Note: the PDK is modified. The flow below ran on ASAP7 with modified .lib files, in which the cells' delays, pin capacitances and power were randomly rescaled. The results are therefore not those of the original ASAP7. The other PDK files (.lef, .gds, wire RC) are unchanged.

File: config.mk
export PLATFORM = asap7
export DESIGN_NAME = delayfixed_fall_dig
export DESIGN_NICKNAME = d
export VERILOG_FILES = /design/src/rtl/delayfixed_fall_dig.sv
export SDC_FILE = /design/constraint.sdc
export NUM_CORES = 1
export LEC_CHECK = 0
export ABC_CLOCK_PERIOD_IN_PS = 200
export BC_NLDM_LIB_FILES = /design/modified/asap7sc7p5t_AO_RVT_FF_nldm_211120.lib /design/modified/asap7sc7p5t_INVBUF_RVT_FF_nldm_220122.lib /design/modified/asap7sc7p5t_OA_RVT_FF_nldm_211120.lib /design/modified/asap7sc7p5t_SIMPLE_RVT_FF_nldm_211120.lib /design/modified/asap7sc7p5t_SEQ_RVT_FF_nldm_220123.lib
export BUFFER_PORTS_ARGS = -buffer_cell BUFx2_ASAP7_75t_R
export CAP_MARGIN = 20
export CELL_PAD_IN_SITES_DETAIL_PLACEMENT = 2
export CELL_PAD_IN_SITES_GLOBAL_PLACEMENT = 2
export CORE_MARGIN = 1
export CORE_UTILIZATION = 30
export CORNER = BC
export DETAILED_ROUTE_END_ITERATION = 8
export PLACE_DENSITY = 0.68
export SYNTH_ARGS = -nofsm -noshare
export SYNTH_HDL_FRONTEND = slang
export SYNTH_SLANG_ARGS = --single-unit
File: constraint.sdc
# times in ps, capacitances in fF
create_clock -name clk -period 200 [get_ports clk]
set_input_delay 40 -clock clk [delete_from_list [all_inputs] [get_ports clk]]
set_output_delay 40 -clock clk [all_outputs]
set_load 3 [all_outputs]
File: src/rtl/delayfixed_fall_dig.sv
// Delayed-fall level follower: rising edges of i pass with synchroniser latency only,
// falling edges are held off until i has been low for DELAY_CYCLES consecutive clocks.
// Latency: rise SYNC_STAGES+1 edges, fall SYNC_STAGES+DELAY_CYCLES edges; no backpressure.
module delayfixed_fall_dig #(
    parameter int DELAY_CYCLES = 10,
    parameter int SYNC_STAGES  = 2,
    localparam int CNT_W       = $clog2(DELAY_CYCLES)
) (
    input  logic clk,
    input  logic rst,
    input  logic CELV,
    input  logic CELG,
    input  logic CELSUB,
    input  logic i,
    output logic o,
    output logic busy,
    output logic fall_pulse
);

    // The hold-off needs at least two low samples to mean anything, and a
    // single flop is not a synchroniser; refuse to build either case.
    if (DELAY_CYCLES < 2) begin : g_bad_delay
        $error("delayfixed_fall_dig: DELAY_CYCLES must be >= 2");
    end
    if (SYNC_STAGES < 2) begin : g_bad_sync
        $error("delayfixed_fall_dig: SYNC_STAGES must be >= 2");
    end

    // Supply/ground/substrate pins exist only so the cell drops into the
    // analog symbol flow; they carry no logic function.
    logic unused_supply;
    assign unused_supply = CELV ^ CELG ^ CELSUB;

    typedef enum logic [1:0] {
        ST_LOW   = 2'd0,
        ST_HIGH  = 2'd1,
        ST_COUNT = 2'd2
    } state_t;

    // Value of cnt on the edge that completes the DELAY_CYCLES-th low sample.
    localparam logic [CNT_W-1:0] CNT_LAST = CNT_W'(DELAY_CYCLES - 1);
    localparam logic [CNT_W-1:0] CNT_ONE  = CNT_W'(1);

    logic [SYNC_STAGES-1:0] sync_q;
    logic                   i_s;
    state_t                 state;
    logic [CNT_W-1:0]       cnt;

    // Synchroniser chain on the asynchronous input; nothing else looks at i.
    always_ff @(posedge clk) begin
        if (rst) begin
            sync_q <= '0;
        end else begin
            sync_q <= {sync_q[SYNC_STAGES-2:0], i};
        end
    end

    assign i_s = sync_q[SYNC_STAGES-1];

    // Hold-off FSM with registered outputs; an aborted count just returns to
    // HIGH so o never glitches, and an unreachable encoding falls back to LOW.
    always_ff @(posedge clk) begin
        if (rst) begin
            state      <= ST_LOW;
            cnt        <= '0;
            o          <= 1'b0;
            busy       <= 1'b0;
            fall_pulse <= 1'b0;
        end else begin
            fall_pulse <= 1'b0;
            case (state)
                ST_LOW: begin
                    o    <= 1'b0;
                    busy <= 1'b0;
                    cnt  <= '0;
                    if (i_s) begin
                        state <= ST_HIGH;
                        o     <= 1'b1;
                    end
                end
                ST_HIGH: begin
                    o    <= 1'b1;
                    busy <= 1'b0;
                    cnt  <= '0;
                    if (!i_s) begin
                        // This edge is the first low sample, so count starts at 1.
                        state <= ST_COUNT;
                        cnt   <= CNT_ONE;
                        busy  <= 1'b1;
                    end
                end
                ST_COUNT: begin
                    if (i_s) begin
                        state <= ST_HIGH;
                        cnt   <= '0;
                        busy  <= 1'b0;
                        o     <= 1'b1;
                    end else if (cnt == CNT_LAST) begin
                        state      <= ST_LOW;
                        cnt        <= '0;
                        o          <= 1'b0;
                        busy       <= 1'b0;
                        fall_pulse <= 1'b1;
                    end else begin
                        cnt  <= cnt + CNT_ONE;
                        o    <= 1'b1;
                        busy <= 1'b1;
                    end
                end
                default: begin
                    state <= ST_LOW;
                    cnt   <= '0;
                    o     <= 1'b0;
                    busy  <= 1'b0;
                end
            endcase
        end
    end

endmodule

File: asap7_excerpts/config.mk
# From asap7/config.mk (excerpt)
# The design's config.mk overrides what is set with ?=.
export DONT_USE_CELLS          = *x1p*_ASAP7* *xp*_ASAP7*
export DONT_USE_CELLS          += SDF* ICG*
export IO_PLACER_H             ?= M4
export IO_PLACER_V             ?= M5
export PLACE_DENSITY ?= 0.60
export MIN_ROUTING_LAYER       ?= M2
export MIN_CLK_ROUTING_LAYER   ?= M4
export MAX_ROUTING_LAYER       ?= M7
File: asap7_excerpts/tech.lef
# From asap7/lef/asap7_tech_1x_201209.lef (excerpt)
LAYER M2
  TYPE ROUTING ;
  DIRECTION HORIZONTAL ;
  WIDTH 0.018 ;
  PITCH 0.045 0.036 ;
END M2
LAYER M3
  TYPE ROUTING ;
  DIRECTION VERTICAL ;
  PITCH 0.036 ;
  WIDTH 0.018 ;
END M3
LAYER M4
  TYPE ROUTING ;
  DIRECTION HORIZONTAL ;
  PITCH 0.048 ;
  WIDTH 0.024 ;
END M4
LAYER M5
  TYPE ROUTING ;
  DIRECTION VERTICAL ;
  PITCH 0.048 ;
  WIDTH 0.024 ;
END M5
LAYER M6
  TYPE ROUTING ;
  DIRECTION HORIZONTAL ;
  PITCH 0.064 ;
  WIDTH 0.032 ;
END M6
LAYER M7
  TYPE ROUTING ;
  DIRECTION VERTICAL ;
  PITCH 0.064 ;
  WIDTH 0.032 ;
  TYPE ROUTING ;
  DIRECTION VERTICAL ;
END M7
# From asap7/lef/asap7sc7p5t_28_R_1x_220121a.lef (excerpt)
SITE asap7sc7p5t
  CLASS CORE ;
  SIZE 0.054 BY 0.270 ;
END asap7sc7p5t
File: asap7_excerpts/setRC.tcl
# From asap7/setRC.tcl (excerpt)
# Resistance in kohm and capacitance in fF, per um of wire. Final timing uses extracted values instead.
set_layer_rc -layer M2 -resistance 4.62311E-02 -capacitance 1.84542E-01
set_layer_rc -layer M3 -resistance 3.63251E-02 -capacitance 1.53955E-01
set_layer_rc -layer M4 -resistance 2.03083E-02 -capacitance 1.89434E-01
set_layer_rc -layer M5 -resistance 1.93005E-02 -capacitance 1.71593E-01
set_layer_rc -layer M6 -resistance 1.18619E-02 -capacitance 1.76146E-01
set_layer_rc -layer M7 -resistance 1.25311E-02 -capacitance 1.47030E-01
set_wire_rc -signal -resistance 3.23151E-02 -capacitance 1.73323E-01
set_wire_rc -clock -resistance 5.13971E-02 -capacitance 1.44549E-01
File: asap7_excerpts/modified/cells.lib
/* modified .lib (not the original values) */
/* Excerpt of the modified library that the flow read. It holds, for a selection of cell families,
   the type with the most instances after synthesis (run 1). Some cells of the worst setup path
   after layout (run 1) are included. Some of that path's arcs have their delay table, with only the
   index points near the path's slews and loads. Further tables are examples, with their first few
   index points only. All files have the units and conditions of the first. Other cells, attributes
   and tables are omitted. */
/* /design/modified/asap7sc7p5t_AO_RVT_FF_nldm_211120.lib (modified) */
library (asap7sc7p5t_AO_RVT_FF_nldm_211120) {
  delay_model : table_lookup;
  capacitive_load_unit (1,ff);
  leakage_power_unit : "1pW";
  time_unit : "1ps";
  voltage_unit : "1V";
  nom_voltage : 0.77;
  lu_table_template (delay_template_7x7_x1) {
    variable_1 : input_net_transition;
    variable_2 : total_output_net_capacitance;
  }
  cell (AO32x1_ASAP7_75t_R) {
    area : 0.11664;
    leakage_power () {
      value : 124.816;
    }
    pin (Y) {
      direction : output;
      function : "(A1 * A2 * A3) + (B1 * B2)";
      timing () {
        related_pin : "A1";
        timing_sense : positive_unate;
        timing_type : combinational;
        cell_rise (delay_template_7x7_x1) {
          index_1 ("5, 10");
          index_2 ("0.72, 1.44");
          values ( \
            "16.4565, 19.0828", \
            "17.7853, 20.4058" \
          );
        }
      }
    }
    pin (A1) {
      direction : input;
      capacitance : 0.472543;
    }
    pin (A2) {
      direction : input;
      capacitance : 0.399276;
    }
    pin (A3) {
      direction : input;
      capacitance : 0.439831;
    }
    pin (B1) {
      direction : input;
      capacitance : 0.413023;
    }
    pin (B2) {
      direction : input;
      capacitance : 0.376626;
    }
  }
}
/* /design/modified/asap7sc7p5t_INVBUF_RVT_FF_nldm_220122.lib (modified) */
library (asap7sc7p5t_INVBUF_RVT_FF_nldm_211120) {
  lu_table_template (delay_template_7x7_x1) {
    variable_1 : input_net_transition;
    variable_2 : total_output_net_capacitance;
  }
  cell (BUFx2_ASAP7_75t_R) {
    area : 0.0729;
    leakage_power () {
      value : 80.8901;
    }
    pin (Y) {
      direction : output;
      function : "A";
      timing () {
        related_pin : "A";
        timing_sense : positive_unate;
        timing_type : combinational;
        cell_rise (delay_template_7x7_x1) {
          index_1 ("5, 10, 20");
          index_2 ("1.44, 2.88, 5.76");
          values ( \
            "15.5279, 18.3264, 23.2887", \
            "17.3938, 20.1851, 25.1505", \
            "20.7003, 23.4742, 28.427" \
          );
        }
      }
    }
    pin (A) {
      direction : input;
      capacitance : 0.484715;
    }
  }
  cell (INVx1_ASAP7_75t_R) {
    area : 0.04374;
    leakage_power () {
      value : 43.0534;
    }
    pin (Y) {
      direction : output;
      function : "!A";
    }
    pin (A) {
      direction : input;
      capacitance : 0.574321;
    }
  }
  cell (INVx2_ASAP7_75t_R) {
    area : 0.05832;
    pin (Y) {
      direction : output;
      function : "!A";
      timing () {
        related_pin : "A";
        timing_sense : negative_unate;
        timing_type : combinational;
        cell_rise (delay_template_7x7_x1) {
          index_1 ("20, 40, 80");
          index_2 ("1.44, 2.88, 5.76");
          values ( \
            "12.471, 17.007, 23.9167", \
            "16.5768, 22.5762, 31.9518", \
            "22.2612, 30.4479, 42.934" \
          );
        }
      }
    }
    pin (A) {
      direction : input;
      capacitance : 1.10918;
    }
  }
}
/* /design/modified/asap7sc7p5t_OA_RVT_FF_nldm_211120.lib (modified) */
library (asap7sc7p5t_OA_RVT_FF_nldm_211120) {
  lu_table_template (delay_template_7x7_x1) {
    variable_1 : input_net_transition;
    variable_2 : total_output_net_capacitance;
  }
  cell (OA211x2_ASAP7_75t_R) {
    area : 0.11664;
    leakage_power () {
      value : 185.68;
    }
    pin (Y) {
      direction : output;
      function : "(A1 * B * C) + (A2 * B * C)";
      timing () {
        related_pin : "A1";
        timing_sense : positive_unate;
        timing_type : combinational;
        cell_rise (delay_template_7x7_x1) {
          index_1 ("5, 10, 20");
          index_2 ("1.44, 2.88, 5.76");
          values ( \
            "22.4564, 25.8025, 31.3288", \
            "24.1033, 27.3383, 32.8912", \
            "27.274, 30.5876, 36.1196" \
          );
        }
      }
    }
    pin (A1) {
      direction : input;
      capacitance : 0.454579;
    }
    pin (A2) {
      direction : input;
      capacitance : 0.479152;
    }
    pin (B) {
      direction : input;
      capacitance : 0.367094;
    }
    pin (C) {
      direction : input;
      capacitance : 0.375699;
    }
  }
}
/* /design/modified/asap7sc7p5t_SIMPLE_RVT_FF_nldm_211120.lib (modified) */
library (asap7sc7p5t_SIMPLE_RVT_FF_nldm_250407) {
  lu_table_template (delay_template_7x7) {
    variable_1 : input_net_transition;
    variable_2 : total_output_net_capacitance;
  }
  power_lut_template (power_template_7x7) {
    variable_1 : input_transition_time;
    variable_2 : total_output_net_capacitance;
  }
  cell (AND2x2_ASAP7_75t_R) {
    area : 0.08748;
    cell_leakage_power : 123.376;
    leakage_power () {
      value : 123.376;
    }
    pin (Y) {
      direction : output;
      function : "(A * B)";
      internal_power () {
        related_pin : "B";
        rise_power (power_template_7x7) {
          index_1 ("5, 10, 20");
          index_2 ("1.44, 2.88");
          values ( \
            "0.404232, 0.417731", \
            "0.398119, 0.409919", \
            "0.390427, 0.397725" \
          );
        }
      }
    }
    pin (A) {
      direction : input;
      capacitance : 0.554216;
    }
    pin (B) {
      direction : input;
      capacitance : 0.565471;
    }
  }
  cell (AND3x2_ASAP7_75t_R) {
    area : 0.10206;
    pin (Y) {
      direction : output;
      function : "(A * B * C)";
      timing () {
        related_pin : "A";
        timing_sense : positive_unate;
        timing_type : combinational;
        cell_rise (delay_template_7x7) {
          index_1 ("10, 20, 40");
          index_2 ("1.44, 2.88, 5.76");
          values ( \
            "29.9391, 34.0973, 40.9936", \
            "33.8877, 38.0219, 44.9059", \
            "40.1738, 44.3834, 51.4047" \
          );
        }
      }
    }
    pin (A) {
      direction : input;
      capacitance : 0.641043;
    }
    pin (B) {
      direction : input;
      capacitance : 0.600088;
    }
    pin (C) {
      direction : input;
      capacitance : 0.632608;
    }
  }
  cell (AND4x2_ASAP7_75t_R) {
    area : 0.11664;
    pin (Y) {
      direction : output;
      function : "(A * B * C * D)";
      timing () {
        related_pin : "A";
        timing_sense : positive_unate;
        timing_type : combinational;
        cell_rise (delay_template_7x7) {
          index_1 ("20, 40");
          index_2 ("2.88, 5.76");
          values ( \
            "43.9084, 51.4577", \
            "50.8552, 58.4632" \
          );
        }
      }
    }
    pin (A) {
      direction : input;
      capacitance : 0.643711;
    }
    pin (B) {
      direction : input;
      capacitance : 0.601369;
    }
    pin (C) {
      direction : input;
      capacitance : 0.59914;
    }
    pin (D) {
      direction : input;
      capacitance : 0.616516;
    }
  }
  cell (NAND2x1_ASAP7_75t_R) {
    area : 0.08748;
    cell_leakage_power : 64.9903;
    leakage_power () {
      value : 64.9903;
    }
    pin (Y) {
      direction : output;
      function : "(!A) + (!B)";
      timing () {
        related_pin : "A";
        timing_sense : negative_unate;
        timing_type : combinational;
        cell_rise (delay_template_7x7) {
          index_1 ("5, 10");
          index_2 ("0.72, 1.44, 2.88");
          values ( \
            "11.7875, 14.8309, 20.7469", \
            "14.2788, 17.3405, 23.2967" \
          );
        }
      }
    }
    pin (A) {
      direction : input;
      capacitance : 1.1653;
    }
    pin (B) {
      direction : input;
      capacitance : 1.16699;
    }
  }
  cell (NOR2x1_ASAP7_75t_R) {
    area : 0.08748;
    cell_leakage_power : 54.5888;
    leakage_power () {
      value : 54.5888;
    }
    pin (Y) {
      direction : output;
      function : "(!A * !B)";
      timing () {
        related_pin : "A";
        timing_sense : negative_unate;
        timing_type : combinational;
        cell_rise (delay_template_7x7) {
          index_1 ("5, 10");
          index_2 ("0.72, 1.44, 2.88");
          values ( \
            "9.47291, 12.1103, 17.2688", \
            "11.1745, 13.896, 19.0803" \
          );
        }
      }
    }
    pin (A) {
      direction : input;
      capacitance : 1.05676;
    }
    pin (B) {
      direction : input;
      capacitance : 1.07106;
    }
  }
  cell (OR3x1_ASAP7_75t_R) {
    area : 0.08748;
    cell_leakage_power : 69.1664;
    leakage_power () {
      value : 69.1664;
    }
    pin (Y) {
      direction : output;
      function : "(A) + (B) + (C)";
      timing () {
        related_pin : "A";
        timing_sense : positive_unate;
        timing_type : combinational;
        cell_rise (delay_template_7x7) {
          index_1 ("5, 10, 20");
          index_2 ("0.72, 1.44");
          values ( \
            "15.7771, 19.0644", \
            "17.9997, 21.2911", \
            "21.0355, 24.3743" \
          );
        }
      }
    }
    pin (A) {
      direction : input;
      capacitance : 0.53603;
    }
    pin (B) {
      direction : input;
      capacitance : 0.502813;
    }
    pin (C) {
      direction : input;
      capacitance : 0.52994;
    }
  }
  cell (XOR2x2_ASAP7_75t_R) {
    area : 0.16038;
    cell_leakage_power : 264.97;
    leakage_power () {
      value : 264.97;
    }
    pin (Y) {
      direction : output;
      function : "(A * !B) + (!A * B)";
      timing () {
        related_pin : "A";
        timing_sense : non_unate;
        timing_type : combinational;
        cell_rise (delay_template_7x7) {
          index_1 ("5, 10");
          index_2 ("1.44, 2.88, 5.76");
          values ( \
            "36.8493, 40.9734, 47.9938", \
            "39.19, 43.3207, 50.3397" \
          );
        }
      }
      internal_power () {
        related_pin : "B";
        rise_power (power_template_7x7) {
          index_1 ("5, 10, 20");
          index_2 ("1.44, 2.88, 5.76");
          values ( \
            "1.11579, 1.12745, 1.14668", \
            "1.10523, 1.11924, 1.13445", \
            "1.09925, 1.11239, 1.12943" \
          );
        }
      }
    }
    pin (A) {
      direction : input;
      capacitance : 0.746869;
    }
    pin (B) {
      direction : input;
      capacitance : 0.811305;
    }
  }
}
/* /design/modified/asap7sc7p5t_SEQ_RVT_FF_nldm_220123.lib (modified) */
library (asap7sc7p5t_SEQ_RVT_FF_nldm_220123) {
  lu_table_template (delay_template_7x7) {
    variable_1 : input_net_transition;
    variable_2 : total_output_net_capacitance;
  }
  power_lut_template (passive_power_template_7x1) {
    variable_1 : input_transition_time;
  }
  cell (DFFHQNx1_ASAP7_75t_R) {
    area : 0.2916;
    leakage_power () {
      value : 220.019;
    }
    pin (QN) {
      direction : output;
      function : "IQN";
      timing () {
        related_pin : "CLK";
        timing_sense : non_unate;
        timing_type : rising_edge;
        cell_fall (delay_template_7x7) {
          index_1 ("5, 10, 20");
          index_2 ("2.88, 5.76, 11.52");
          values ( \
            "59.023, 71.6042, 92.5884", \
            "61.1949, 73.7747, 94.738", \
            "65.043, 77.6269, 98.6332" \
          );
        }
      }
    }
    pin (CLK) {
      direction : input;
      capacitance : 0.495909;
      internal_power () {
        when : "(!D * !QN)";
        fall_power (passive_power_template_7x1) {
          index_1 ("5, 10");
          values ( \
            "0.649645, 0.644401" \
          );
        }
      }
    }
    pin (D) {
      direction : input;
      capacitance : 0.590282;
    }
    ff (IQN,IQNN) {
      clocked_on : "CLK";
      next_state : "!D";
    }
  }
}
The following results are with the modified .lib, not the original.
* Word level (Yosys, flattened, before mapping)
Cells that the tools add are included.
** Cells by class
- Add/sub/neg operators :: 1
- $mul :: 0
- Div/mod/pow operators :: 0
- $lt $le $gt $ge :: 0
- Equal/unequal tests :: 6
- Shift-type cells :: 0
- Multiplexer cells :: 17
- Bitwise logic cells :: 1
- Reductions and logical operators :: 3
** Operators with widths (number)
- 2-bit two-way mux :: 4
- 4-bit two-way mux :: 2
- 4-bit case mux with 2 select lines :: 1
- 1-bit two-way mux :: 7
- 2-bit case mux with 3 select lines :: 1
- 4-bit by 1-bit adder with 4-bit output, second input constant :: 1
- 4-bit == test, second input constant :: 1
- 2-bit != test, second input constant :: 2
- 3-bit != test, second input constant :: 1
- 1-bit case mux with 3 select lines :: 1
- 3-bit AND reduction :: 1
- 3-bit OR reduction :: 1
- 2-bit by 1-bit == test with 1-bit output, second input constant :: 1
- 2-bit == test, second input constant :: 1
- 2-bit zero test :: 1
- 1-bit case mux with 2 select lines :: 1
- 1-bit NOT :: 1
** Word-level totals
- Register bits after elaboration :: 11
- Latch bits :: 0
- Bits in writable memories :: 0
- Bits in read-only memories :: 0
- Input bits :: 6
- Word-level logic and storage cells :: 34
- Memories kept :: 0

* Depth between registers and ports, before layout
Gate-level depths: netlist (run 1).
- Depth in word-level cells :: 4
- Gate-level depth with buffers :: 4
- Depth with buffers taken out :: 3

* Worst setup path after synthesis (run 1)
OpenSTA, ideal clock, no wires.
- Path kind :: register -> register
- Start :: register cnt[0]
- End :: register cnt[3]
- Data arrival time :: 178.6 ps
- Data required time :: 178.7 ps
- Path slack :: 0.1 ps
- Stages on the path, launching flop included :: 4
- Path buffers :: 0
- Cell sequence :: DFFHQNx1 OR3x1 XOR2x2 AND3x2
** On the way
- Cells in the longest elaborated chain, start to end :: 4
- Elaborated cells on any way between the ends :: 5
** RTL lines
- start, declared :: line 47 : logic [CNT_W-1:0] cnt;
- start signal, assigned :: line 105 : cnt <= cnt + CNT_ONE;
- 4-bit by 1-bit adder with 4-bit output or 4-bit == test (tied branches) :: line 105, 98
- 4-bit two-way mux (*) :: line 98 : end else if (cnt == CNT_LAST) begin
- 4-bit two-way mux (*) :: line 93 : if (i_s) begin
- 4-bit case mux with 2 select lines (*) :: line 71 : case (state)
Every way passes the cells marked *; elsewhere a longest branch is shown, timed or not.
A chain may end at the register's enable or synchronous reset.

* Worst setup path after layout (run 1)
- Start :: register state[1]
- End :: register cnt[3]
** On the way
- Cells in the longest elaborated chain, start to end :: 2
- Elaborated cells on any way between the ends :: 3
** RTL lines
- start, declared :: line 46 : state_t state;
- start signal, assigned :: line 64 : state <= ST_LOW;
- start signal, assigned :: line 77 : state <= ST_HIGH;
- start signal, assigned :: line 87 : state <= ST_COUNT;
- 2-bit == test or 2-bit by 1-bit == test with 1-bit output (tied branches) :: line 71
- 4-bit case mux with 2 select lines (*) :: line 71
Marks and branches as above.

* Use of the excerpt's cells after synthesis (run 1)
** Cells by type
- DFFHQNx1 :: number 11, area of all instances 3.208 µm²
- INVx1 :: number 5, area of all instances 0.219 µm²
- AND2x2 :: number 4, area of all instances 0.350 µm²
- BUFx2 :: number 4, area of all instances 0.292 µm²
- XOR2x2 :: number 2, area of all instances 0.321 µm²
- AO32x1 :: number 2, area of all instances 0.233 µm²
- OA211x2 :: number 2, area of all instances 0.233 µm²
- NOR2x1 :: number 2, area of all instances 0.175 µm²
- INVx2 :: number 2, area of all instances 0.117 µm²
- AND4x2 :: number 1, area of all instances 0.117 µm²
- AND3x2 :: number 1, area of all instances 0.102 µm²
- NAND2x1 :: number 1, area of all instances 0.087 µm²
- OR3x1 :: number 1, area of all instances 0.087 µm²
- types not in the excerpt (4) :: number 7, area of all instances 0.758 µm²
- all cells :: number 45, area of all instances 6.299 µm²

* Slew, load and delay along the final worst setup path (run 1)
With extracted wires. A load is pins plus wire; the timer also models wire resistance, so a delay can differ from the table's value at that load.
** Launch
- Path kind :: register -> register
- Clock arrival at the launching flip-flop :: 35.3 ps
** Arc by arc
- DFFHQNx1 :: pins CLK->QN, edge in and out rise->fall, wire delay to the input 0.0 ps, input transition 17.4 ps, fanout 4, load capacitance 3.09 fF, cell delay 64.8 ps
- INVx2 :: pins A->Y, edge in and out fall->rise, wire delay to the input 0.2 ps, input transition 37.1 ps, fanout 3, load capacitance 2.46 fF, cell delay 20.0 ps
- AND4x2 :: pins A->Y, edge in and out rise->rise, wire delay to the input 0.2 ps, input transition 24.4 ps, fanout 6, load capacitance 4.37 fF, cell delay 49.1 ps
- AND3x2 :: pins A->Y, edge in and out rise->rise, wire delay to the input 0.6 ps, input transition 31.4 ps, fanout 1, load capacitance 0.79 fF, cell delay 35.6 ps
** End of the path
- Data arrival time :: 205.9 ps
- Data required time :: 225.5 ps
- Path slack :: 19.6 ps

The following results are with the modified .lib, not the original.
==> results of run 1 <==
==> sequential cells by signal (all words and copies together), names as in the netlist <==
| signal | cells |
|---|---|
| state | 2 |
| fall_pulse | 1 |
| cnt | 4 |
| busy | 1 |
| sync_q | 2 |
| o | 1 |
==> routing by layer <==
metal	wire (µm)	global-route usage, %	up-vias
M1	-	-	164
M2	40	6.289	203
M3	51	7.186	20
M4	10	2.178	6
M5	5	2.637	0
M6	0	0	0
M7	0	0	-
==> final timing paths <==
kind / start / end / slack, ps / cells after the start
worst max-delay path: state[1] / cnt[3] / 20 / 3
worst min-delay path: rst / o / 12 / 2
worst max register to register: state[1] / cnt[3] / 20 / 3
worst min register to register: sync_q[0] / sync_q[1] / 51 / 1
==> cell usage in the layout, fill, tap and decap left out <==
master and count:
XOR2x2 2, NOR2x1 2, OA211x2 2, BUFx4 1, DFFHQNx1 11, INVx1 5, BUFx2 8, AND2x2 4
OR3x1 1, AND4x2 1, AOI221x1 1, AND3x2 1, OAI21x1 1, AO21x1 1, INVx2 2, AO32x1 2
NAND2x1 1, AND3x1 4, BUFx3 4
==> final cells by class <==
cell class	count	share of cell area, %
inverter	7	4.205
sequential	11	40.22
clock buffer	4	4.022
multi-input combinational	23	30.90
timing repair buffer	9	8.958
tap	32	11.70
==> cell usage after synthesis <==
cell / instances
DFFHQNx1: 11
INVx1: 5
AND2x2: 4
AND3x1: 4
BUFx2: 4
AO32x1: 2
INVx2: 2
NOR2x1: 2
OA211x2: 2
XOR2x2: 2
AND3x2: 1
AND4x2: 1
AO21x1: 1
AOI221x1: 1
NAND2x1: 1
OAI21x1: 1
OR3x1: 1
==> critical path: cells and delay by family (launching register included) <==
family / cells / cell delay, ps
AND/OR/NAND/NOR: 2 / 85
buffers and inverters: 1 / 20
flip-flops: 1 / 65
==> through the flow <==
| step | hold WS (ps) | total power [mW] |
|---|---|---|
| after floorplan | 32.94 | 0.08522 |
| after global placement | 48.76 | 0.08709 |
| after detailed placement | 49.16 | 0.08743 |
| after CTS | 11.41 | 0.1336 |
| after global routing | 10.09 | 0.1371 |
| final | 11.92 | 0.1321 |
==> logic make-up after synthesis <==
kind of cell / count (synthesis) / share of synthesized area [%]
and+or+nand+nor: 14 / 20.14
DFF: 11 / 50.93
buffers and inverters: 11 / 9.954
AOI/OAI and AO/OA: 7 / 13.89
xor gates and xnor gates: 2 / 5.093
==> power groups by stage <==
stage	clock network (mW)	logic [mW]	registers (mW)
global placement	0	0.00768	0.0794
detailed placement	0	0.00799	0.0794
finish	0.0475	0.00795	0.0767
floorplan	0	0.00548	0.0797
global route	0.0520	0.00840	0.0767
CTS	0.0488	0.00804	0.0767
==> results by stage, run 1 <==
Outcome:
- The run finished with clean final reports.

Cells and area:
- The utilization of the core after routing is 40.70%.
- In the final layout, the multi-input gates occupy 2.464 µm².
- The layout cell share with drive strength beyond 1 is a little under half.
- The synthesis-to-layout area growth is 26.61%.
- The count of cells in the finished layout, fillers not included, comes to 86.
- After filler insertion, the fill cell instance count of the layout stands at 127.
- The count of inserted antenna diode cells is 0.
- The final net count is 61.
- The post-route cell area is 7.975 µm².
- The area occupied by registers is ~3.2 µm².

Clock network:
- The worst-case clock buffer depth is 2.
- The insertion delay to the later sink of the worst-skew pair is 36 ps.
- The number of buffers created by CTS is 3.
- After clock tree synthesis, the clock-pin slew on the worst setup and hold paths is 17 ps.
- The number of instances resized during post-cts repair is 0.
- After clock tree synthesis, the flow added hold-fix buffers numbering 0.
- TritonCTS built the clock tree.
- In this run the number of H-tree levels came out at 1.
- The post-CTS setup-driven buffer insertion count is 0.
- The tree is rooted in a BUFx2.
- The TritonCTS sink count is 11.

Drt:
- The first-pass iteration count of the detailed router is 2.
- The final layout contains routed wiring with a total length of 107 µm.
- For this block, the initial DRC count from the detailed router was 6.
- The vias per cell is 4.570.
- Dividing the detail-routed wire length by the instance count gives around 1.2 µm.
- The count of unresolved DRC violations after routing is 0.
- The final antenna-violating net count is 0.
- The total vias in the final route is 393.

GRT:
- The via count of the first global-routing pass came to 440.
- Entering global routing, the biggest net connects 7 pins.
- The first global-routing pass estimated 183 µm of wire.
- The total global routing overflow is 0.
- Across every metal layer, demand over resource in global routing totals 3.699%.

Pwr:
- Of the total power, the share spent switching nets is around a quarter.
- Dividing total power by cell area gives a power density of 16570 nW/µm².
- The power spent charging and discharging nets is between 30 and 40 µW.
- The share of power burned in combinational logic is 6.0%.
- The clock network burns around 36% of the power.
- The leakage power figure is 6.284 nW.
- The register share of total power is 58.0%.
- The maximum VDD drop is roughly 4.0 mV.
- The internal power of the cells totals 99.10 µW.

Placed design:
- The standard cell area after detailed placement is around 7.7 µm².
- The detailed-placement wirelength estimate is 80.70 µm.
- Port buffering added 5 buffers.
- The weighted congestion at the end of routability-driven global placement is 0.4626.
- The number of instances in the placed design is 82.
- The post-place setup slack is approximately 16 ps.

Synth:
- The post-synth design cell area is between 6 and 7 µm².
- In the synthesized netlist, the number of instances is 45.
- After synthesis, the mean cell area works out to 0.1400 µm².
- Counting every net in the synthesized netlist gives 51.
- The count of yosys warnings during synthesis is 1.
- The portion of synthesized cell area occupied by the leading cell type is 50.93%.
- Counting flops and latches in the post-synthesis netlist gives 11.
- The share of synthesized area occupied by flip-flops and latches is 50.93%.
- The number of library cell types mapped by synthesis is 17.
- The largest total area in the synthesized netlist belongs to DFFHQNx1.
- In the post-synthesis netlist, the biggest area contributors are DFFHQNx1 (51%), AND2x2 (5.6%), AND3x1 (5.6%).

Worst setup path:
- The critical-path maximum fanout is 6.
- On the critical path, the stage with the largest delay is an instance of DFFHQNx1.
- The kind of capture point of the worst setup path is a flip-flop.
- The biggest cell delay along the critical path is 65 ps.
- The worst endpoint required time is 225 ps.
- Traced cell by cell, the critical path runs through INVx2 > AND4x2 > AND3x2.
- Data on the critical path arrives at its endpoint at roughly 210 ps.
- The path type of the worst setup path is reg -> reg.
- The worst setup path is launched from a flip-flop.

Die:
- The initial core utilization is 32.14%.
- The area enclosed by the die boundary is 43.32 µm².
- From left edge to right edge, the die measures approximately 6.6 µm.
- The number of top-level pins is 9.
- The vertical die dimension is 6.582 µm.
- The floorplan core area is 19.60 µm².
- In this run the core area contains 16 standard-cell rows.

Timing:
- The final setup TNS is 0 ps.
- The count of final max-slew check failures is 0.
- The number of endpoints with negative hold slack in the final report came to 0.
- The final critical delay including setup and external delays is 180.4 ps.
- Setup repair after global routing left no endpoint under its margin.
- The post-route clock skew is 2.307 ps.
- The slew of the pin with the lowest slew margin is 41.52 ps.
- The achievable clock frequency is 5.542 GHz.
- The final cycle utilization of the critical path is about nine tenths.
- The final setup violation count is 0.
- The worst setup margin is 19.57 ps.
- The worst pin sits at a relative slew slack of between 80% and 90%.

Min path:
- The type of the most critical hold path is in -> reg.

Flow run:
- Across the run, the number of max-cap violations was 0.
No activity file was read; power rests on OpenSTA's default activity.
==> inputs of run 2 (changes only) <==
==> constraint.sdc (replaced) <==
# times in ps, capacitances in fF
create_clock -name clk -period 200 [get_ports clk]
set_input_delay 50 -clock clk [delete_from_list [all_inputs] [get_ports clk]]
set_output_delay 50 -clock clk [all_outputs]
set_load 3 [all_outputs]
The following results are with the modified .lib, not the original.
==> results by stage, run 2 (synthesis gave the netlist of run 1 again) <==
Outcome:
- The flow ran to the end, and the final reports show no timing, DRC or antenna violations.

Worst setup path:
- The biggest cell delay along the critical path is 65 ps (about the same).
- The slowest stage cell on the critical path is DFFHQNx1.
- The critical-path maximum fanout came to 6 (unchanged).
- STA classifies the critical path endpoint as a flip-flop.
- STA classifies the critical path startpoint as a flip-flop.
- The family with the most delay on the worst path is simple AND/OR/NAND/NOR gates.
- The path type of the worst setup path is reg -> reg.
- The signal on the critical path passes through INVx2 > AND4x2 > AND3x2.
- The worst endpoint required time is 225 ps (about the same).
- The arrival time at the worst endpoint is 206 ps (about the same).
- The combined buffer and inverter count along the critical path is 1 (unchanged).

Cells and area:
- The utilization of the core after routing is 41.15% (+0.45 points).
- The count of inserted antenna diode cells is 0 (unchanged).
- The final net count is 62 (+1.6%).
- The flip-flop count of the largest register, all copies and words added is 4 (unchanged).
- Leaving out fill and tap cells, the most frequent cell in the layout is DFFHQNx1.
- Ranked by flip-flop count, first place goes to cnt.
- From synthesis to final layout, the design area changed by 28.00%.
- The layout cell share with drive strength beyond 1 is 47.27% (+0.98 points).
- The largest registers in the layout are cnt: 4 flops, state: 2 flops, sync_q: 2 flops.
- The non-filler instance count after layout is 87 (+1.2%).
- The top cell types in the final layout, fill and taps aside, are DFFHQNx1 (11), BUFx2 (8), INVx1 (5), BUFx3 (5).

Drt:
- The count of unresolved DRC violations after routing was 0 (unchanged).
- The average detailed-routed wire length per instance came to 1.241 µm (-0.23%).
- The first-pass iteration count of the detailed router was 3 (+1).
- The amount of wire on M4 after detailed routing is 6 µm (-40%).
- The final antenna-violating net count is 0 (unchanged).
- The total wire length is 108 µm (+0.93%).
- The number of DRC markers in iteration 0 came to 3 (-3).
- The M3 layer wire length in the routed design came to 57 µm (+12%).
- The total vias in the final route came to 398 (+1.3%).
- The vias per cell is 4.575 (+0.11%).
- The routed length on M2 was 40 µm (unchanged).

Clock network:
- The number of H-tree levels is 1 (unchanged).
- The worst-case clock buffer depth was 2 (unchanged).
- The insertion delay to the later sink of the worst-skew pair came to 35 ps (about the same).
- The number of buffers created by CTS is 3 (unchanged).
- The TritonCTS sink count is 11 (unchanged).
- The clock-pin slew on the worst setup and hold paths is 18 ps (about the same).
- The clock tree from TritonCTS is done.
- The cell at the root of the clock tree is BUFx2.
- The hold buffer count at cts is 0 (unchanged).
- The number of instances resized during post-cts repair is 0 (unchanged).
- The post-CTS setup-driven buffer insertion count was 0 (unchanged).

Timing:
- The number of endpoints with negative hold slack in the final report is 0 (unchanged).
- The final critical delay including setup and external delays came to 181.4 ps (+1.008 ps).
- The worst setup margin came to 18.56 ps (-1.008 ps).
- Setup repair after global routing left no endpoint under its margin.
- The count of final max-slew check failures was 0 (unchanged).
- The relative slew slack is 86.01% (-1.0 points).
- The final setup TNS was 0 ps (unchanged).
- The final cycle utilization of the critical path is 90.72% (+0.50 points).
- The post-route clock skew is 1.737 ps (-0.5702 ps).
- The achievable clock frequency was 5.511 GHz (-0.56%).
- The final setup violation count is 0 (unchanged).
- The slew of the pin with the lowest slew margin is 44.76 ps (+3.240 ps).

Flow run:
- The number of max-capacitance violations reported is 0 (unchanged).

Die:
- The initial core utilization is 32.14% (unchanged).
- The horizontal die dimension is 6.582 µm (unchanged).
- The number of rows in the core area is 16 (unchanged).
- The vertical die dimension came to 6.582 µm (unchanged).
- The number of top-level pins is 9 (unchanged).
- The floorplan core area is 19.60 µm² (unchanged).
- The area enclosed by the die boundary is 43.32 µm² (unchanged).

GRT:
- The total global routing overflow is 0 (unchanged).
- The global routing usage on M2 came to 6.095% (-0.19 points).
- The global-route M3 utilization is 8.009% (+0.82 points).
- The via count of the first global-routing pass is 449 (+2.0%).
- The pin count of the biggest net entering global routing is 7 (unchanged).
- The M4 track utilization from global routing is 2.079% (-0.099 points).
- The busiest layer in global routing is M3.
- The wire length of the first global-routing pass is 189 µm (+3.3%).
- The total routing usage reported by global routing was 3.645% (-0.053 points).

Min path:
- The type of the most critical hold path is in -> reg.

Pwr:
- The power per cell area is 16360 nW/µm² (-1.3%).
- The maximum VDD drop is 2.976 mV (-25%).
- The leakage power figure is 6.345 nW (+0.97%).

Placed design:
- The number of buffers inserted by port buffering was 5 (unchanged).
- The post-place setup slack came to 15.12 ps (-0.5862 ps).
- The weighted congestion at the end of routability-driven global placement is 0.4652 (+0.56%).
- The detailed-placement wirelength estimate is 88.10 µm (+9.2%).
- The number of instances in the placed design is 83 (+1.2%).
run 2: final cells by class:
cell class                 count  area [µm²]
multi-input combinational     23       2.464
inverter                       7      0.3353
tap                           32      0.9331
clock buffer                   4      0.3208
timing repair buffer          10      0.8019
fill                         129       11.53
sequential                    11       3.208
run 2: path summary, 6_finish.rpt:
kind / from / endpoint / slack, ps / cells after the start
setup / recovery: state[1] / cnt[3] / 19 / 3
hold / removal: rst / o / 22 / 2
setup reg to reg: state[1] / cnt[3] / 19 / 3
hold reg to reg: sync_q[0] / sync_q[1] / 50 / 1
run 2: where the power goes:
| part | total, mW | internal, mW | switching, mW |
|---|---|---|---|
| sequential | 0.0767 | 0.0756 | 0.00114 |
| clock | 0.0468 | 0.0200 | 0.0268 |
| combinational | 0.00840 | 0.00383 | 0.00457 |
| total | 0.132 | 0.0994 | 0.0325 |
run 2: metrics by stage:
stage	total power [mW]	cell area, µm²	hold WS, ps
5_1_grt	0.1360	8.063	20.66
2_1_floorplan	0.08522	6.299	42.94
4_1_cts	0.1334	8.063	21.42
3_3_place_gp	0.08748	7.742	48.83
3_5_place_dp	0.08793	7.742	49.46
6_report	0.1319	8.063	22.03
run 2: routing by layer:
metal / share of wire, % / up-vias
M1: - / 166
M2: 37 / 213
M3: 53 / 13
M4: 5.6 / 6
M5: 2.8 / 0
M6: 0 / 0
M7: 0 / -
==> inputs of run 3 (changes only) <==
BUFFER_PORTS_ARGS = -buffer_cell BUFx3_ASAP7_75t_R   (was -buffer_cell BUFx2_ASAP7_75t_R)
The following results are with the modified .lib, not the original.
==> results by stage, run 3 (synthesis gave the netlist of run 1 again) <==
Flow run:
- The number of max-capacitance violations reported is 0 (unchanged).

Cells and area:
- The largest registers in the layout are cnt: 4 flops, state: 2 flops, sync_q: 2 flops.
- In the layout the commonest cells are DFFHQNx1 (11), BUFx3 (9), INVx1 (5).
- The most common cell after layout, fill and taps aside is DFFHQNx1.
- The number of fill cells is 129 (unchanged).
- The non-filler instance count after layout is 86 (-1.1%).
- Ranked by flip-flop count, first place goes to cnt.
- The utilization of the core after routing is 41.07% (-0.074 points).
- Relative to the synthesized area, the layout overhead comes to 27.77%.
- The final net count came to 61 (-1.6%).
- The flip-flop count of the largest register, all copies and words added is 4 (unchanged).
- The layout cell share with drive strength beyond 1 is 46.30% (-0.98 points).
- The count of inserted antenna diode cells is 0 (unchanged).

Clock network:
- The number of H-tree levels is 1 (unchanged).
- The insertion delay to the later sink of the worst-skew pair is 35 ps (about the same).
- The hold buffer count at cts is 0 (unchanged).
- In this run the clock root is driven by a BUFx2.
- The number of instances resized during post-cts repair is 0 (unchanged).
- The TritonCTS sink count is 11 (unchanged).
- TritonCTS built the clock tree.
- The post-CTS setup-driven buffer insertion count is 0 (unchanged).
- The number of buffers created by CTS was 3 (unchanged).
- The worst-case clock buffer depth is 2 (unchanged).
- The clock-pin slew on the worst setup and hold paths is 18 ps (about the same).

GRT:
- The wire length of the first global-routing pass was 177 µm (-6.3%).
- The total global routing overflow is 0 (unchanged).
- The via count of the first global-routing pass was 417 (-7.1%).
- The total routing usage reported by global routing is 3.524% (-0.12 points).
- The pin count of the biggest net entering global routing is 7 (unchanged).

Die:
- The number of top-level pins is 9 (unchanged).
- The number of rows in the core area came to 16 (unchanged).
- The horizontal die dimension is 6.582 µm (unchanged).
- The floorplan core area was 19.60 µm² (unchanged).
- The initial core utilization is 32.14% (unchanged).
- The vertical die dimension is 6.582 µm (unchanged).
- The area enclosed by the die boundary was 43.32 µm² (unchanged).

Timing:
- The relative slew slack is 86.27% (+0.26 points).
- The count of final max-slew check failures is 0 (unchanged).
- The achievable clock frequency came to 5.505 GHz (-0.12%).
- The final setup violation count is 0 (unchanged).
- The post-route clock skew is 1.718 ps (-0.01874 ps).
- The worst setup margin is 18.34 ps (-0.2237 ps).
- Setup repair after global routing left no endpoint under its margin.
- The final setup TNS came to 0 ps (unchanged).
- The final cycle utilization of the critical path is 90.83% (+0.11 points).
- The slew of the pin with the lowest slew margin is 43.93 ps (-0.8330 ps).
- The final critical delay including setup and external delays is 181.7 ps (+0.2237 ps).
- The number of endpoints with negative hold slack in the final report is 0 (unchanged).

Placed design:
- The detailed-placement wirelength estimate was 83.30 µm (-5.4%).
- The number of buffers inserted by port buffering came to 5 (unchanged).
- The number of instances in the placed design is 82 (-1.2%).
- The post-place setup slack came to 15.52 ps (+0.4035 ps).
- The weighted congestion at the end of routability-driven global placement is 0.4574 (-1.7%).

Drt:
- The vias per cell is 4.523 (-1.1%).
- The average detailed-routed wire length per instance is 1.186 µm (-4.5%).
- The total wire length is 102 µm (-5.6%).
- The number of DRC markers in iteration 0 is 12 (+9).
- The final antenna-violating net count is 0 (unchanged).
- The total vias in the final route is 389 (-2.3%).
- The first-pass iteration count of the detailed router came to 3 (unchanged).
- The count of unresolved DRC violations after routing came to 0 (unchanged).

Pwr:
- The power per cell area came to 16300 nW/µm² (-0.37%).
- The leakage power figure is 6.413 nW (+1.1%).
- The maximum VDD drop is 5.489 mV (+84%).
- The overall power consumption is 131.2 µW (-0.55%).

Min path:
- The path class of the tightest hold or removal check is in -> reg.

Outcome:
- The flow ran to the end, and the final reports show no timing, DRC or antenna violations.

Worst setup path:
- The setup slack of the most critical reg-to-reg path came to 18 ps (about the same).
- The biggest cell delay along the critical path is 56 ps (-9 ps).
- STA classifies the critical path startpoint as a flip-flop.
- The path type of the worst setup path is reg -> reg.
- The critical-path maximum fanout is 2 (-4).
- Traced cell by cell, the critical path runs through OR3x1 > XOR2x2 > AND3x2.
- The kind of capture point of the worst setup path is a flip-flop.
- The arrival time at the worst endpoint is 207 ps (about the same).
- For this design, the slowest cell found on the critical path is DFFHQNx1.
- The worst endpoint required time is 226 ps (about the same).
## run 3: changes by cell type in the layout (fill, tap and decap cells not counted)
cell | previous run | this run
BUFx2 | 8 | 3
BUFx3 | 5 | 9
## run 3: path summary, 6_finish.rpt
path	to	cells after the start	from
worst max-delay path	cnt[3]	3	cnt[0]
worst min-delay path	o	2	rst
worst max register to register	cnt[3]	3	cnt[0]
worst min register to register	sync_q[1]	1	sync_q[0]
## run 3: power by group
group | switching (mW) | internal [mW] | total, mW
clock network | 0.0262 | 0.0200 | 0.0462
registers | 0.00116 | 0.0756 | 0.0768
logic | 0.00436 | 0.00388 | 0.00825
total | 0.0317 | 0.0995 | 0.131
## run 3: area by class of cell
cell class | count | area [µm²] | share of cell area, %
sequential | 11 | 3.208 | 39.86
multi-input combinational | 23 | 2.464 | 30.62
tap | 32 | 0.9331 | 11.59
timing repair buffer | 9 | 0.7873 | 9.783
inverter | 7 | 0.3353 | 4.167
clock buffer | 4 | 0.3208 | 3.986
## run 3: through the flow
stage	hold slack [ps]	instance area, µm²
4_1_cts	19.72	8.048
2_1_floorplan	42.94	6.299
3_5_place_dp	49.52	7.727
6_report	19.88	8.048
5_1_grt	17.90	8.048
3_3_place_gp	48.64	7.727
## run 3: worst max-delay path: cells and delay by family (launching register included)
family                    cells  cell delay (ps)
xor gates and xnor gates      1               44
and+or+nand+nor               2               72
DFF                           1               56
## run 3: routing by layer
layer | routed length (µm) | vias up | share of wire (%) | global-route usage [%]
M1 | - | 164 | - | -
M4 | 7 | 6 | 6.9 | 2.277
M7 | 0 | - | 0 | 0
M5 | 5 | 0 | 4.9 | 2.028
M2 | 44 | 202 | 43 | 7.061
M6 | 0 | 0 | 0 | 0
M3 | 45 | 17 | 44 | 6.138
